$ cat src/rtl/freq_medidor.sv
// freq_medidor: receives a slow asynchronous clock into the reloje domain, pulses tick on each rise,
// measures the period and flags loss of signal. Define FREQ_MEDIDOR_MINMAX_EN to add periodo_min/periodo_max.
module freq_medidor #(
  parameter int               SYNC_STAGES = 2,
  parameter int               CNT_W       = 32,
  parameter longint unsigned  TIMEOUT     = 64'd3_100_000_000
) (
  input  logic             reloje,
  input  logic             reset,
  input  logic             relojs_in,
  output logic             tick,
  output logic [CNT_W-1:0] periodo,
  output logic             valido,
`ifdef FREQ_MEDIDOR_MINMAX_EN
  output logic             perdida,
  output logic [CNT_W-1:0] periodo_min,
  output logic [CNT_W-1:0] periodo_max
`else
  output logic             perdida
`endif
);

  localparam logic [CNT_W-1:0] TOPE = CNT_W'(TIMEOUT);
  localparam logic [CNT_W-1:0] UNO  = CNT_W'(1);

  typedef enum logic [1:0] {
    ESPERA,
    MIDIENDO,
    PERDIDA
  } estado_t;

  estado_t estado_q, estado_d;

  logic [SYNC_STAGES-1:0] sync_q;
  logic                   hist_q;
  logic                   sube;

  logic [CNT_W-1:0] cnt_q, cnt_d;
  logic [CNT_W-1:0] periodo_d;
  logic             valido_d;
  logic             perdida_d;

  // Stages and history load 1 so that a level already high at reset release never looks like a rise.
  always_ff @(posedge reloje) begin
    if (reset) begin
      sync_q <= '1;
      hist_q <= 1'b1;
    end else begin
      sync_q <= {sync_q[SYNC_STAGES-2:0], relojs_in};
      hist_q <= sync_q[SYNC_STAGES-1];
    end
  end

  assign sube = sync_q[SYNC_STAGES-1] & ~hist_q;

  // NOTE: state is updated with non-blocking assignments so every flop samples pre-edge values.
  always_ff @(posedge reloje) begin
    if (reset) begin
      estado_q <= ESPERA;
      cnt_q    <= '0;
      tick     <= 1'b0;
      periodo  <= '0;
      valido   <= 1'b0;
      perdida  <= 1'b0;
    end else begin
      estado_q <= estado_d;
      cnt_q    <= cnt_d;
      tick     <= sube;
      periodo  <= periodo_d;
      valido   <= valido_d;
      perdida  <= perdida_d;
    end
  end

  always_comb begin
    estado_d = estado_q;
    case (estado_q)
      ESPERA:   if (sube) estado_d = MIDIENDO;
      MIDIENDO: if (!sube && cnt_q == TOPE) estado_d = PERDIDA;
      PERDIDA:  if (sube) estado_d = MIDIENDO;
      default:  estado_d = ESPERA;
    endcase
  end

  // A rise always wins over the timeout, so a period of exactly TOPE is still reported.
  always_comb begin
    // NOTE: every output gets a default first so no path through the case infers a latch.
    cnt_d     = cnt_q;
    periodo_d = periodo;
    valido_d  = valido;
    perdida_d = perdida;
    case (estado_q)
      ESPERA: begin
        if (sube) cnt_d = UNO;
      end
      MIDIENDO: begin
        if (sube) begin
          periodo_d = cnt_q;
          valido_d  = 1'b1;
          cnt_d     = UNO;
        end else if (cnt_q == TOPE) begin
          perdida_d = 1'b1;
          valido_d  = 1'b0;
        end else begin
          cnt_d = cnt_q + UNO;
        end
      end
      PERDIDA: begin
        if (sube) begin
          perdida_d = 1'b0;
          cnt_d     = UNO;
        end
      end
      default: begin
        cnt_d = '0;
      end
    endcase
  end

`ifdef FREQ_MEDIDOR_MINMAX_EN
  logic             medida;
  logic             recarga_q, recarga_d;
  logic [CNT_W-1:0] min_d, max_d;

  assign medida = (estado_q == MIDIENDO) && sube;

  // After a loss the first new period replaces both extremes instead of merging with stale history.
  always_comb begin
    min_d     = periodo_min;
    max_d     = periodo_max;
    recarga_d = recarga_q;
    if (medida) begin
      if (recarga_q) begin
        min_d     = cnt_q;
        max_d     = cnt_q;
        recarga_d = 1'b0;
      end else begin
        if (cnt_q < periodo_min) min_d = cnt_q;
        if (cnt_q > periodo_max) max_d = cnt_q;
      end
    end else if (estado_q == MIDIENDO && cnt_q == TOPE) begin
      recarga_d = 1'b1;
    end
  end

  always_ff @(posedge reloje) begin
    if (reset) begin
      periodo_min <= '1;
      periodo_max <= '0;
      recarga_q   <= 1'b0;
    end else begin
      periodo_min <= min_d;
      periodo_max <= max_d;
      recarga_q   <= recarga_d;
    end
  end
`endif

endmodule

$ cat config.mk
export PLATFORM = asap7
export DESIGN_NAME = freq_medidor
export DESIGN_NICKNAME = d
export VERILOG_FILES = /design/src/rtl/freq_medidor.sv
export SDC_FILE = /design/constraint.sdc
export NUM_CORES = 1
export LEC_CHECK = 0
export BUFFER_PORTS_ARGS = -buffer_cell BUFx2_ASAP7_75t_R
export CAP_MARGIN = 10
export CORE_UTILIZATION = 53
export CORNER = WC
export DETAILED_ROUTE_END_ITERATION = 6
export GPL_TIMING_DRIVEN = 0
export PLACE_DENSITY = 0.75
export SKIP_LAST_GASP = 1
export SLEW_MARGIN = 15
export SYNTH_ARGS = -nofsm -noshare
export SYNTH_HDL_FRONTEND = slang
export SYNTH_SLANG_ARGS = --single-unit
$ cat constraint.sdc
# times in ps, capacitances in fF
create_clock -name reloje -period 500 [get_ports reloje]
set_input_delay 50 -clock reloje [delete_from_list [all_inputs] [get_ports reloje]]
set_output_delay 50 -clock reloje [all_outputs]
set_load 2 [all_outputs]
$ cat asap7_excerpts/config.mk
# From asap7/config.mk (excerpt)
# A value set with ?= is a default, which the design's own settings replace.
export DONT_USE_CELLS          = *x1p*_ASAP7* *xp*_ASAP7*
export DONT_USE_CELLS          += SDF* ICG*
export PLACE_DENSITY ?= 0.60
export MIN_ROUTING_LAYER       ?= M2
export MIN_CLK_ROUTING_LAYER   ?= M4
export MAX_ROUTING_LAYER       ?= M7
$ cat asap7_excerpts/tech.lef
# From asap7/lef/asap7_tech_1x_201209.lef (excerpt)
LAYER M2
  TYPE ROUTING ;
  DIRECTION HORIZONTAL ;
  WIDTH 0.018 ;
  PITCH 0.045 0.036 ;
END M2
LAYER M3
  TYPE ROUTING ;
  DIRECTION VERTICAL ;
  PITCH 0.036 ;
  WIDTH 0.018 ;
END M3
LAYER M4
  TYPE ROUTING ;
  DIRECTION HORIZONTAL ;
  PITCH 0.048 ;
  WIDTH 0.024 ;
END M4
LAYER M5
  TYPE ROUTING ;
  DIRECTION VERTICAL ;
  PITCH 0.048 ;
  WIDTH 0.024 ;
END M5
LAYER M6
  TYPE ROUTING ;
  DIRECTION HORIZONTAL ;
  PITCH 0.064 ;
  WIDTH 0.032 ;
END M6
LAYER M7
  TYPE ROUTING ;
  DIRECTION VERTICAL ;
  PITCH 0.064 ;
  WIDTH 0.032 ;
  TYPE ROUTING ;
  DIRECTION VERTICAL ;
END M7
# From asap7/lef/asap7sc7p5t_28_R_1x_220121a.lef (excerpt)
SITE asap7sc7p5t
  CLASS CORE ;
  SIZE 0.054 BY 0.270 ;
END asap7sc7p5t
$ cat asap7_excerpts/setRC.tcl
# From asap7/setRC.tcl (excerpt)
# Resistance in kohm and capacitance in fF, per um of wire. Final timing uses extracted values instead.
set_layer_rc -layer M2 -resistance 4.62311E-02 -capacitance 1.84542E-01
set_layer_rc -layer M3 -resistance 3.63251E-02 -capacitance 1.53955E-01
set_layer_rc -layer M4 -resistance 2.03083E-02 -capacitance 1.89434E-01
set_layer_rc -layer M5 -resistance 1.93005E-02 -capacitance 1.71593E-01
set_layer_rc -layer M6 -resistance 1.18619E-02 -capacitance 1.76146E-01
set_layer_rc -layer M7 -resistance 1.25311E-02 -capacitance 1.47030E-01
set_wire_rc -signal -resistance 3.23151E-02 -capacitance 1.73323E-01
set_wire_rc -clock -resistance 5.13971E-02 -capacitance 1.44549E-01
$ cat asap7_excerpts/cells.lib
/* An excerpt, not the whole library; the values are those that the flow read. It holds, for a
   selection of cell families, the type with the most instances after synthesis of the first run.
   Some cells of the worst setup path after synthesis of the first run are included. Some of that
   path's arcs have their delay table, in full. Further tables are examples, with their first few
   index points only. Units and nominal conditions, the same in each file, are given once. Other
   cells, attributes and tables are omitted. */
/* asap7/lib/NLDM/asap7sc7p5t_INVBUF_RVT_SS_nldm_220122.lib.gz */
library (asap7sc7p5t_INVBUF_RVT_SS_nldm_211120) {
  delay_model : table_lookup;
  capacitive_load_unit (1,ff);
  leakage_power_unit : "1pW";
  time_unit : "1ps";
  voltage_unit : "1V";
  nom_temperature : 100;
  nom_voltage : 0.63;
  operating_conditions (PVT_0P63V_100C) {
    process : 1;
    temperature : 100;
    voltage : 0.63;
  }
  lu_table_template (delay_template_7x7_x1) {
    variable_1 : input_net_transition;
    variable_2 : total_output_net_capacitance;
  }
  cell (BUFx2_ASAP7_75t_R) {
    area : 0.0729;
    leakage_power () {
      value : 1885.9;
    }
    pin (Y) {
      direction : output;
      function : "A";
    }
    pin (A) {
      direction : input;
      capacitance : 0.5065;
    }
  }
  cell (BUFx6f_ASAP7_75t_R) {
    area : 0.1458;
    pin (Y) {
      direction : output;
      function : "A";
      timing () {
        related_pin : "A";
        timing_sense : positive_unate;
        timing_type : combinational;
        cell_fall (delay_template_7x7_x1) {
          index_1 ("5, 10, 20, 40, 80, 160, 320");
          index_2 ("2.88, 5.76, 11.52, 23.04, 46.08, 92.16, 184.32");
          values ( \
            "23.4347, 26.8166, 32.4494, 42.4492, 61.4884, 99.0754, 174.014", \
            "25.3251, 28.6431, 34.2268, 44.2316, 63.2571, 100.827, 175.808", \
            "28.8082, 32.1925, 37.8381, 47.8333, 66.8814, 104.484, 179.415", \
            "35.6888, 39.0962, 44.7122, 54.6717, 73.7153, 111.175, 186.126", \
            "45.8207, 49.4843, 55.4354, 65.6246, 84.6795, 122.125, 197.015", \
            "59.1864, 63.2342, 69.599, 80.1976, 99.4632, 136.81, 211.456", \
            "76.2117, 80.7925, 87.8708, 99.0524, 118.571, 156.154, 230.7" \
          );
        }
      }
    }
    pin (A) {
      direction : input;
      capacitance : 1.11924;
    }
  }
  cell (INVx1_ASAP7_75t_R) {
    area : 0.04374;
    leakage_power () {
      value : 707.158;
    }
    pin (Y) {
      direction : output;
      function : "!A";
    }
    pin (A) {
      direction : input;
      capacitance : 0.578766;
    }
  }
}
/* asap7/lib/NLDM/asap7sc7p5t_SEQ_RVT_SS_nldm_220123.lib */
library (asap7sc7p5t_SEQ_RVT_SS_nldm_220123) {
  lu_table_template (delay_template_7x7) {
    variable_1 : input_net_transition;
    variable_2 : total_output_net_capacitance;
  }
  power_lut_template (passive_power_template_7x1) {
    variable_1 : input_transition_time;
  }
  cell (DFFHQNx1_ASAP7_75t_R) {
    area : 0.2916;
    leakage_power () {
      value : 3148.24;
    }
    pin (QN) {
      direction : output;
      function : "IQN";
      timing () {
        related_pin : "CLK";
        timing_sense : non_unate;
        timing_type : rising_edge;
        cell_fall (delay_template_7x7) {
          index_1 ("5, 10, 20, 40, 80, 160, 320");
          index_2 ("0.72, 1.44, 2.88, 5.76, 11.52, 23.04, 46.08");
          values ( \
            "68.9433, 77.2515, 90.3294, 109.369, 140.568, 197.644, 309.42", \
            "70.7562, 79.0601, 92.1511, 111.196, 142.39, 199.458, 311.233", \
            "74.375, 82.6789, 95.7604, 114.813, 145.952, 203.077, 314.854", \
            "81.2066, 89.5065, 102.591, 121.647, 152.842, 209.916, 321.694", \
            "91.8459, 100.137, 113.216, 132.27, 163.476, 220.554, 332.333", \
            "106.723, 115.02, 128.135, 147.19, 178.431, 235.508, 347.295", \
            "127.73, 135.986, 149.019, 168.13, 199.333, 256.593, 368.331" \
          );
        }
      }
    }
    pin (CLK) {
      direction : input;
      capacitance : 0.446638;
      internal_power () {
        when : "(!D * !QN)";
        fall_power (passive_power_template_7x1) {
          index_1 ("5, 10, 20");
          values ( \
            "0.451302, 0.449199, 0.445102" \
          );
        }
      }
    }
    pin (D) {
      direction : input;
      capacitance : 0.524726;
    }
    ff (IQN,IQNN) {
      clocked_on : "CLK";
      next_state : "!D";
    }
  }
}
/* asap7/lib/NLDM/asap7sc7p5t_SIMPLE_RVT_SS_nldm_211120.lib.gz */
library (asap7sc7p5t_SIMPLE_RVT_SS_nldm_211120) {
  lu_table_template (delay_template_7x7_x1) {
    variable_1 : input_net_transition;
    variable_2 : total_output_net_capacitance;
  }
  power_lut_template (power_template_7x7_x1) {
    variable_1 : input_transition_time;
    variable_2 : total_output_net_capacitance;
  }
  cell (NAND2x1_ASAP7_75t_R) {
    area : 0.08748;
    leakage_power () {
      value : 1019.9;
    }
    pin (Y) {
      direction : output;
      function : "(!A) + (!B)";
      internal_power () {
        related_pin : "B";
        rise_power (power_template_7x7_x1) {
          index_1 ("5, 10, 20");
          index_2 ("0.72, 1.44");
          values ( \
            "0.154834, 0.159677", \
            "0.148475, 0.154539", \
            "0.143537, 0.146808" \
          );
        }
      }
    }
    pin (A) {
      direction : input;
      capacitance : 0.924899;
    }
    pin (B) {
      direction : input;
      capacitance : 0.924444;
    }
  }
  cell (OR5x1_ASAP7_75t_R) {
    area : 0.11664;
    pin (Y) {
      direction : output;
      function : "(A) + (B) + (C) + (D) + (E)";
      timing () {
        related_pin : "C";
        timing_sense : positive_unate;
        timing_type : combinational;
        cell_fall (delay_template_7x7_x1) {
          index_1 ("5, 10, 20, 40, 80, 160, 320");
          index_2 ("0.72, 1.44, 2.88, 5.76, 11.52, 23.04, 46.08");
          values ( \
            "67.2311, 74.3255, 85.5181, 103.583, 134.48, 191.606, 303.324", \
            "68.2751, 75.3588, 86.5638, 104.606, 135.54, 192.641, 304.344", \
            "70.1291, 77.1945, 88.3659, 106.487, 137.389, 194.478, 306.2", \
            "73.5133, 80.5999, 91.7795, 109.844, 140.758, 197.896, 309.604", \
            "80.0134, 87.1486, 98.3086, 116.329, 147.309, 204.452, 316.158", \
            "89.2119, 96.6654, 108.36, 126.848, 158.507, 215.865, 327.598", \
            "103.04, 110.902, 123.088, 142.452, 174.522, 232.659, 344.902" \
          );
        }
      }
    }
    pin (A) {
      direction : input;
      capacitance : 0.483058;
    }
    pin (B) {
      direction : input;
      capacitance : 0.434739;
    }
    pin (C) {
      direction : input;
      capacitance : 0.433194;
    }
    pin (D) {
      direction : input;
      capacitance : 0.434474;
    }
    pin (E) {
      direction : input;
      capacitance : 0.47167;
    }
  }
}
* Cells and area after synthesis of the first run, for the excerpt's cell types
** Instances and area
- DFFHQNx1 :: count 72, total area 20.995 µm²
- BUFx2 :: count 60, total area 4.374 µm²
- NAND2x1 :: count 56, total area 4.899 µm²
- INVx1 :: count 46, total area 2.012 µm²
- BUFx6f :: count 3, total area 0.437 µm²
- OR5x1 :: count 2, total area 0.233 µm²
- other types (24) :: count 161, total area 16.840 µm²
- all cells :: count 400, total area 49.791 µm²

* Cell delays on the worst setup path before layout of the first run
OpenSTA, ideal clock, no wires.
** Start of the path
- Kind :: flip-flop to flip-flop
- Clock arrival at the launching flip-flop :: 0.0 ps
** Arcs
- DFFHQNx1 :: arc CLK -> QN, transitions rise -> fall, input transition 0.0 ps, output load 4.21 fF, arc delay 97.3 ps
- OR5x1 :: arc C -> Y, transitions fall -> fall, input transition 67.3 ps, output load 1.12 fF, arc delay 81.9 ps
- BUFx6f :: arc A -> Y, transitions fall -> fall, input transition 31.0 ps, output load 4.86 fF, arc delay 34.9 ps
- OR4x1 :: arc C -> Y, transitions fall -> fall, input transition 15.9 ps, output load 1.12 fF, arc delay 61.4 ps
- BUFx6f :: arc A -> Y, transitions fall -> fall, input transition 27.3 ps, output load 5.00 fF, arc delay 33.8 ps
- OR5x1 :: arc C -> Y, transitions fall -> fall, input transition 16.0 ps, output load 1.40 fF, arc delay 76.1 ps
- XNOR2x1 :: arc B -> Y, transitions fall -> fall, input transition 34.3 ps, output load 0.37 fF, arc delay 34.0 ps
- AO32x1 :: arc B2 -> Y, transitions fall -> fall, input transition 15.6 ps, output load 0.59 fF, arc delay 45.0 ps
- BUFx3 :: arc A -> Y, transitions fall -> fall, input transition 17.4 ps, output load 0.52 fF, arc delay 27.0 ps
** At the end point
- Arrival time :: 491.3 ps
- Required time :: 491.8 ps
- Slack :: 0.5 ps

==> results.json, run 1 <==
{
  "status": "complete, no violations",
  "critPathMaxFanout": 7,
  "fin_ws_ps": 7.664,
  "netlist_area_sq_um": 49.79,
  "grt.overflow.total": 0,
  "drtAntennaViolNets": 0,
  "wl_per_cell_um": 1.687,
  "fin_hold_ws_ps": 12.73,
  "syn2layout_area_growth_pct": 15.49,
  "rsz0062_at_grt": "yes",
  "max_slew_margin_pct": 69.30,
  "synth_seq_cells": 72,
  "final_cell_mix": "118 x BUFx2, 72 x DFFHQNx1, 56 x NAND2x1",
  "root_buffer": "BUFx2",
  "first_pass_iters": 2,
  "hold_viol_final": 0,
  "dp_hpwl_um": 639.4,
  "avgViaCountPerCell": 6.781,
  "rrSetupSlack_ps": 8,
  "htreeDepth": 3,
  "final.min_clock_period_ps": 492.3,
  "grt_pass1_wl_um": 1483,
  "ioPinCount": 38,
  "drive_gt1_share_pct": 40.52,
  "switching_share_pct": 21.03,
  "p_sw_w": 0.00005408,
  "tritoncts": "built",
  "port_buffers": 37,
  "final_util_pct": 62.95,
  "fillers": 513,
  "totalWireLength_um": 901,
  "drc_errors": 0,
  "cts_sinks": 72,
  "clock_skew_ps": 10.57,
  "timing.max_cap.violations": 0,
  "place_area_sq_um": 54.53,
  "dieArea_sq_um": 136.7,
  "min_path_type": "in2reg",
  "critical_path_arrival_ps": 572,
  "dp_slack_ps": -16.78,
  "synth.area.top_cells": "DFFHQNx1 42%, NAND2x1 9.8%, OA211x2 9.6%, BUFx2 8.8%, AND3x1 4.0%",
  "layout.cell_area.non_filler_sq_um": 57.50,
  "final_common_cell": "BUFx2",
  "dr_total_vias": 3621,
  "max_freq_ghz": 2.031,
  "syn_area_per_cell_sq_um": 0.1245,
  "p_leak_nw": 821.7,
  "cts.clk_slew.worst_paths_ps": 58,
  "synth_top_area_share_pct": 42.17,
  "powerDensity_nw_per_um2": 4472,
  "power_frac_comb_pct": 3.9,
  "ys_seq_area_share_pct": 42.17,
  "clock_path_buffers": 2,
  "p_int_w": 0.0002023,
  "die_h_um": 11.69,
  "synth_cell_types": 30,
  "endpoint_kind": "register",
  "drt_iter0_drc": 73,
  "clk_latency_ps": 98,
  "n_antenna_cell": 0,
  "start_kind": "register",
  "required_ps": 580,
  "seqPwrFrac_pct": 52.3,
  "setup_viol": 0,
  "syn-num-nets": 403,
  "fin_tns_setup_ps": 0,
  "path_class": "reg2reg",
  "wl_m4_um": 72,
  "rows": 35,
  "grt_max_degree": 13,
  "report.final.slew_viol_count": 0,
  "clockPowerShare_pct": 43.8,
  "place_congestion": 0.5460,
  "cts_buffers": 9,
  "worst_pin_slew_ps": 98.23,
  "synthCells": 400,
  "fp.dieW_um": 11.69,
  "ys.flop_type": "DFFHQNx1",
  "coreArea_sq_um": 91.34,
  "peakVddDrop_uv": 2015,
  "grt_pass1_vias": 3278,
  "finalCritPeriodShare_pct": 98.47,
  "ys_async_sr_fraction_pct": 0,
  "yosysWarnings": 1,
  "nets": 462,
  "wl_m2_um": 367,
  "grt_usage_pct": 8.245,
  "initial_utilization_pct": 54.51,
  "yosys.area.top_type": "DFFHQNx1",
  "m3_wirelength_um": 427
}
==> area by class of cell <==
| type | count | area, sq um | area share (%) |
|---|---|---|---|
| timing repair buffer | 52 | 3.791 | 6.592 |
| tap | 70 | 2.041 | 3.550 |
| clock buffer | 15 | 2.172 | 3.778 |
| sequential | 72 | 21.00 | 36.51 |
| inverter | 46 | 2.012 | 3.499 |
| clock inverter | 1 | 0.07290 | 0.1268 |
| buffer | 60 | 4.534 | 7.885 |
| multi-input combinational | 218 | 21.88 | 38.06 |
==> state kept, by name, summed over array words and instances, names as in the netlist <==
name      flops
tick          1
hist_q        1
periodo      32
perdida       1
sync_q        2
estado_q      2
cnt_q        32
valido        1
==> critical path, cell delays in order (launching register included) <==
cell	delay (ps)
DFFHQNx1	93
BUFx2	50
AND4x2	55
AND5x1	64
AND4x1	78
AO21x1	59
OA211x2	48
BUFx2	26
==> power by group through the flow <==
stage / Combinational [W] / Clock (W) / Sequential [W]
after detailed placement: 0.00000959 / 0 / 0.000141
after global routing: 0.0000104 / 0.000117 / 0.000135
final: 0.00000994 / 0.000113 / 0.000135
after global placement: 0.00000953 / 0 / 0.000141
after CTS: 0.0000101 / 0.000113 / 0.000135
after floorplan: 0.00000750 / 0 / 0.000140
==> timing repair <==
item                                    in CTS  in global routing
setup buffers                               10                  1
gates resized for setup                      0                  1
hold buffers                                 3                  1
endpoints found under the setup margin       5                 16
endpoints found under the hold margin        3                  1
pin swaps                                    7                  2
==> cell families after synthesis <==
kind of cell    synth area share [%]
xor+xnor                      0.6735
buf+inv                        13.88
flops                          42.17
compound gates                 15.87
simple gates                   27.41
==> cells in the mapped netlist (2+ instances only) <==
| cell type | count |
|---|---|
| AND2x2 | 4 |
| AND3x1 | 23 |
| AND4x1 | 2 |
| AND5x1 | 2 |
| AO21x1 | 8 |
| AOI211x1 | 2 |
| AOI21x1 | 2 |
| BUFx2 | 60 |
| BUFx6f | 3 |
| DFFHQNx1 | 72 |
| INVx1 | 46 |
| NAND2x1 | 56 |
| NOR2x1 | 5 |
| OA211x2 | 41 |
| OA21x2 | 2 |
| OAI21x1 | 10 |
| OR2x2 | 6 |
| OR3x1 | 22 |
| OR4x1 | 19 |
| OR4x2 | 3 |
| OR5x1 | 2 |
| OR5x2 | 2 |
==> final timing paths <==
check / startpoint / end / cells after the start
setup / recovery: cnt_q[0] / cnt_q[12] / 7
hold / removal: reset / perdida / 4
setup reg to reg: cnt_q[0] / cnt_q[12] / 7
hold reg to reg: sync_q[0] / sync_q[1] / 1
==> metrics by stage <==
step	cells	total power [W]
6_report	534	0.0002572
4_1_cts	533	0.0002575
5_1_grt	534	0.0002625
2_1_floorplan	400	0.0001480
3_5_place_dp	507	0.0001501
3_3_place_gp	507	0.0001500
==> routing by layer <==
layer  vias up  part of all wire, %  track usage [%]
M6           0                 0.22                0
M4          33                  8.0            2.058
M3         184                   47            16.22
M5           2                  3.4            2.587
M2        1961                   41            19.42
M1        1441                    -                -
M7           -                    0                0
Power figures use the tool's default switching activity.
==> run 2: changes to the inputs <==
- CORE_UTILIZATION: 53 -> 55
- clock period: 500 -> 510 ps (I/O delays scaled with it)
==> run 2 against run 1 <==
  * First-iteration DRC count is 26% higher
  * Clock skew is 0.084 ps lower
  * Via count is 0.22% higher
  * Clock power is 27% lower
  * Power is 13% lower
  * Register-to-register slack better by 6 ps
  * Maximum frequency is 0.87% lower
  * Worst setup slack better by 5.7 ps
  * Utilization is 2.7 points higher
  * Critical path depth stayed put
  * Sequential power hardly changed
  * Global-route usage is 0.24 points higher
  * Largest cell class unchanged
==> results.json, run 2 (same netlist as run 1, synthesis figures left out) <==
{
  "status": "complete, no violations",
  "cts_buffers": 9,
  "cp_common_cell": "BUFx2",
  "path_cells": "BUFx2 > AND4x2 > AND5x1 > AND4x1 > AO21x1 > OA211x2 > BUFx2",
  "min_path_type": "in2reg",
  "final.min_clock_period_ps": 496.7,
  "critical_path_arrival_ps": 575,
  "n_antenna_cell": 0,
  "seqPwrFrac_pct": 58.9,
  "crit_slowest_cell": "DFFHQNx1",
  "root_buffer": "BUFx2",
  "ioPinCount": 38,
  "grt_pass1_wl_um": 1496,
  "place_inst": 505,
  "grt_pass1_vias": 3311,
  "p_leak_nw": 812.4,
  "cts.clk_slew.worst_paths_ps": 51,
  "wl_per_cell_um": 1.697,
  "layout.cell_area.non_filler_sq_um": 56.96,
  "place_congestion": 0.5403,
  "clock_path_buffers": 2,
  "power_frac_comb_pct": 4.4,
  "rsz0062_at_grt": "no",
  "coreArea_sq_um": 86.75,
  "hold_viol_final": 0,
  "fillers": 505,
  "wl_m4_um": 68,
  "start_kind": "register",
  "dp_hpwl_um": 643,
  "die_h_um": 11.51,
  "max_stage_delay_ps": 95,
  "top_regs": "cnt_q (32), periodo (32)",
  "initial_utilization_pct": 57.40,
  "switching_share_pct": 22.54,
  "required_ps": 589,
  "tritoncts": "built",
  "syn2layout_area_growth_pct": 14.41,
  "finalCritPeriodShare_pct": 97.39,
  "endpoint_kind": "register",
  "grt_usage_pct": 8.488,
  "clk_latency_ps": 98,
  "grt_max_degree": 12,
  "final_cell_mix": "121 x BUFx2, 72 x DFFHQNx1, 56 x NAND2x1",
  "max_slew_margin_pct": 69.34,
  "instances_no_fill": 534,
  "cts_sinks": 72,
  "critPathMaxFanout": 7,
  "fin_tns_setup_ps": 0,
  "drive_gt1_share_pct": 40.77,
  "drtAntennaViolNets": 0,
  "hp-start": "reset",
  "rrSetupSlack_ps": 13,
  "rows": 34,
  "port_buffers": 37,
  "min_to": "cnt_q[0]",
  "fp.dieW_um": 11.51,
  "dp_slack_ps": -14.63,
  "m3_wirelength_um": 437,
  "rr_startpoint": "cnt_q[0]",
  "dieArea_sq_um": 132.6,
  "first_pass_iters": 3,
  "clock_skew_ps": 10.48,
  "final_common_cell": "BUFx2",
  "nets": 465,
  "peakVddDrop_uv": 1283,
  "timing.rr.end": "cnt_q[12]",
  "powerDensity_nw_per_um2": 3934,
  "p_sw_w": 0.00005052,
  "avgViaCountPerCell": 6.796,
  "worst_pin_slew_ps": 98.12,
  "dr_total_vias": 3629,
  "report.final.slew_viol_count": 0,
  "place_area_sq_um": 54.47,
  "totalWireLength_um": 906,
  "path_class": "reg2reg",
  "wl_m2_um": 369,
  "drt_iter0_drc": 92,
  "timing.max_cap.violations": 0,
  "max_freq_ghz": 2.013,
  "grt.overflow.total": 0,
  "p_int_w": 0.0001728,
  "whs_path_depth": 4,
  "fin_ws_ps": 13.32,
  "htreeDepth": 3,
  "setup_viol": 0,
  "reg2regPathDepth": 7,
  "clockPowerShare_pct": 36.7,
  "drc_errors": 0
}
run 2: final cells by class:
type                       instances  area, sq um  area share [%]
sequential                        72        21.00           36.86
tap                               68        1.983           3.481
clock inverter                     1      0.07290          0.1280
multi-input combinational        218        21.88           38.42
timing repair buffer              52        3.791           6.655
clock buffer                      14        1.458           2.560
inverter                          46        2.012           3.532
buffer                            63        4.768           8.370
run 2: routing by layer:
metal | part of all wire [%] | track usage (%) | vias to the layer above
M7 | 0 | 0 | -
M4 | 7.5 | 2.301 | 33
M2 | 41 | 19.82 | 1966
M1 | - | - | 1445
M5 | 3.4 | 2.875 | 0
M6 | 0 | 0 | 0
M3 | 48 | 16.48 | 185
run 2: worst max-delay path: cells and delay by family, from the launching register on:
kind / cells / cell delay [ps]
AND/OR/NAND/NOR: 3 / 196
AO/OA/AOI/OAI: 2 / 108
flip-flops: 1 / 95
buffers and inverters: 2 / 79
run 2: worst max-delay path by stage:
stage,slack (ps),end,startpoint,cells past startpoint
after global placement,-9,cnt_q[29],cnt_q[2],8
after detailed placement,-15,cnt_q[29],cnt_q[2],8
after CTS,0.9,cnt_q[29],cnt_q[0],9
after global routing,0.1,cnt_q[12],cnt_q[0],7
final,13,cnt_q[12],cnt_q[0],7
after floorplan,10,cnt_q[29],cnt_q[2],8
run 2: power by group through the flow:
stage,registers [W],clock network [W],logic (W)
after floorplan,0.000138,0,0.00000736
after global placement,0.000138,0,0.00000937
after detailed placement,0.000138,0,0.00000943
after CTS,0.000132,0.0000828,0.0000100
after global routing,0.000132,0.0000869,0.0000104
final,0.000132,0.0000822,0.00000989
run 2: stage by stage:
step / total power, W / hold slack [ps] / utilization, %
2_1_floorplan: 0.0001451 / 42.32 / -
3_3_place_gp: 0.0001471 / 68.35 / 62.79
3_5_place_dp: 0.0001472 / 69.10 / 62.79
4_1_cts: 0.0002248 / 2.592 / 65.56
5_1_grt: 0.0002294 / 21.54 / 65.66
6_report: 0.0002241 / 25.12 / 65.66
run 2: timing repair:
item / CTS / global route
pin swaps: 1 / 1
setup endpoints to repair: 3 / 15
hold buffers: 4 / 1
gates resized for setup: 0 / 1
hold endpoints to repair: 3 / 1
setup buffers: 8 / 2
==> run 3: changes to the inputs <==
- CORE_UTILIZATION: 55 -> 45
- HOLD_SLACK_MARGIN: unset -> 10.0
- PLACE_DENSITY: 0.75 -> 0.63
==> run 3 against run 2 <==
  * First-iteration DRC count up 12%
  * Sequential cell count unchanged
  * Sequential power about the same
  * Clock power up 11%
  * Via count down 1.4%
  * Power up 4.1%
  * Global-route usage down 0.84 points
  * Worst hold slack worse by 4.7 ps
  * Sequential share of layout area down 0.26 points
  * Utilization down 12 points
  * Non-clock buffer count down 2
  * Largest power group unchanged
  * Highest routed layer unchanged
==> results.json, run 3 (same netlist as run 1, synthesis figures left out) <==
{
  "required_ps": 610,
  "drt_iter0_drc": 103,
  "grt.overflow.total": 0,
  "fin_ws_ps": 19.06,
  "path_class": "reg2reg",
  "seqCellArea_sq_um": 21.00,
  "finalCritPeriodShare_pct": 96.26,
  "setup_viol": 0,
  "grt_usage_pct": 7.648,
  "dp_hpwl_um": 669.8,
  "start_kind": "register",
  "final_common_cell": "BUFx2",
  "dr_total_vias": 3577,
  "cts_buffers": 9,
  "grt_use_m3_pct": 14.76,
  "max_slew_margin_pct": 67.93,
  "initial_utilization_pct": 46.32,
  "busiest_layer": "M2",
  "path_cells": "OR5x1 > BUFx6f > OR4x1 > BUFx6f > OR5x1 > XNOR2x1 > AO32x1 > BUFx3",
  "wl_per_cell_um": 1.715,
  "multi_input_area_sq_um": 21.90,
  "p_sw_w": 0.00005092,
  "seqPwrFrac_pct": 56.6,
  "endpoint_kind": "register",
  "report.final.slew_viol_count": 0,
  "m2_usage_pct": 17.77,
  "drive_gt1_share_pct": 40.86,
  "path_buf_inv": 3,
  "grt_pass1_vias": 3315,
  "clock_skew_ps": 10.01,
  "hold_viol_final": 0,
  "nets": 463,
  "clock_path_buffers": 2,
  "max_stage_delay_ps": 91,
  "grt_pass1_wl_um": 1524,
  "power_frac_comb_pct": 4.2,
  "coreArea_sq_um": 107.5,
  "final_cell_mix": "117 x BUFx2, 72 x DFFHQNx1, 56 x NAND2x1",
  "dieArea_sq_um": 156.7,
  "crit_slowest_cell": "DFFHQNx1",
  "fin_tns_setup_ps": 0,
  "port_buffers": 37,
  "critical_path_arrival_ps": 591,
  "wl_m4_um": 65,
  "place_congestion": 0.5440,
  "fp.dieW_um": 12.52,
  "rsz0062_at_grt": "no",
  "fillers": 608,
  "first_pass_iters": 3,
  "powerDensity_nw_per_um2": 4066,
  "grt_max_degree": 12,
  "path_delay_family": "simple AND/OR/NAND/NOR gates",
  "htreeDepth": 3,
  "final.min_clock_period_ps": 490.9,
  "worst_pin_slew_ps": 102.6,
  "totalWireLength_um": 928,
  "n_antenna_cell": 0,
  "root_buffer": "BUFx2",
  "critPathMaxFanout": 7,
  "drtAntennaViolNets": 0,
  "p_leak_nw": 818.1,
  "m3_wirelength_um": 443,
  "p_int_w": 0.0001815,
  "syn2layout_area_growth_pct": 15.23,
  "switching_share_pct": 21.83,
  "ioPinCount": 38,
  "cts_sinks": 72,
  "status": "complete, no violations",
  "wl_m2_um": 388,
  "min_path_type": "in2reg",
  "top_regs": "cnt_q (32), periodo (32)",
  "dp_slack_ps": -16.42,
  "clockPowerShare_pct": 39.2,
  "peakVddDrop_uv": 1802,
  "avgViaCountPerCell": 6.612,
  "die_h_um": 12.52,
  "timing.max_cap.violations": 0,
  "rows": 38,
  "tritoncts": "built",
  "cts.clk_slew.worst_paths_ps": 56,
  "drc_errors": 0,
  "max_freq_ghz": 2.037,
  "clk_latency_ps": 98,
  "grt_use_m4_pct": 2.370
}
## run 3: cell types whose count changed in the layout (fill, tap and decap cells not counted), sizes merged
| cell | previous run | this run |
|---|---|---|
| INV | 47 | 46 |
## run 3: final cells by class
cell class,instances,share of cell area [%]
multi-input cells,218,38.17
flip-flops and latches,72,36.59
plain buffers,63,8.310
repair buffers,50,6.429
well taps,76,3.863
inverters,46,3.507
clock buffers,16,3.126
## run 3: what timing repair did
action                                  CTS  global route
hold buffers                              4             0
resized for setup                         0             2
pin swaps                                 1             3
endpoints found under the setup margin    4            14
setup buffers                             7             2
endpoints found under the hold margin     3             0
## run 3: stage by stage
| stage | area [sq um] | cells | utilization [%] | total power (W) | hold slack (ps) |
|---|---|---|---|---|---|
| after floorplan | 49.79 | 400 | - | 0.0001451 | 42.32 |
| after global placement | 54.70 | 513 | 50.90 | 0.0001472 | 68.35 |
| after detailed placement | 54.70 | 513 | 50.90 | 0.0001473 | 68.18 |
| after CTS | 57.34 | 540 | 53.35 | 0.0002347 | 17.35 |
| after global routing | 57.37 | 541 | 53.38 | 0.0002397 | 12.58 |
| final | 57.37 | 541 | 53.38 | 0.0002333 | 20.44 |
## run 3: worst reg2reg max path, delay by kind of cell, from the launching register on
family                    cells  stage delay, ps
and+or+nand+nor               3             225
DFF                           1              91
xor gates and xnor gates      1              38
AOI/OAI and AO/OA             1              47
buffers and inverters         3              93
## run 3: metal layers
metal  up-vias  share of wire [%]
M7           -                  0
M6           0                  0
M3         149                 48
M1        1442                  -
M2        1947                 42
M5           0                3.4
M4          39                7.0
## run 3: power by group through the flow
| stage | Clock (W) | Sequential, W | Combinational [W] |
|---|---|---|---|
| final | 0.0000915 | 0.000132 | 0.00000980 |
| after detailed placement | 0 | 0.000138 | 0.00000949 |
| after CTS | 0.0000926 | 0.000132 | 0.0000101 |
| after floorplan | 0 | 0.000138 | 0.00000736 |
| after global routing | 0.0000972 | 0.000132 | 0.0000103 |
| after global placement | 0 | 0.000138 | 0.00000949 |
## run 3: worst paths after layout
| path | slack [ps] | to | cells after the start | startpoint |
|---|---|---|---|---|
| worst max-delay path | 19 | cnt_q[29] | 8 | cnt_q[4] |
| worst min-delay path | 20 | sync_q[0] | 3 | reset |
| worst max register to register | 19 | cnt_q[29] | 8 | cnt_q[4] |
| worst min register to register | 68 | sync_q[1] | 1 | sync_q[0] |
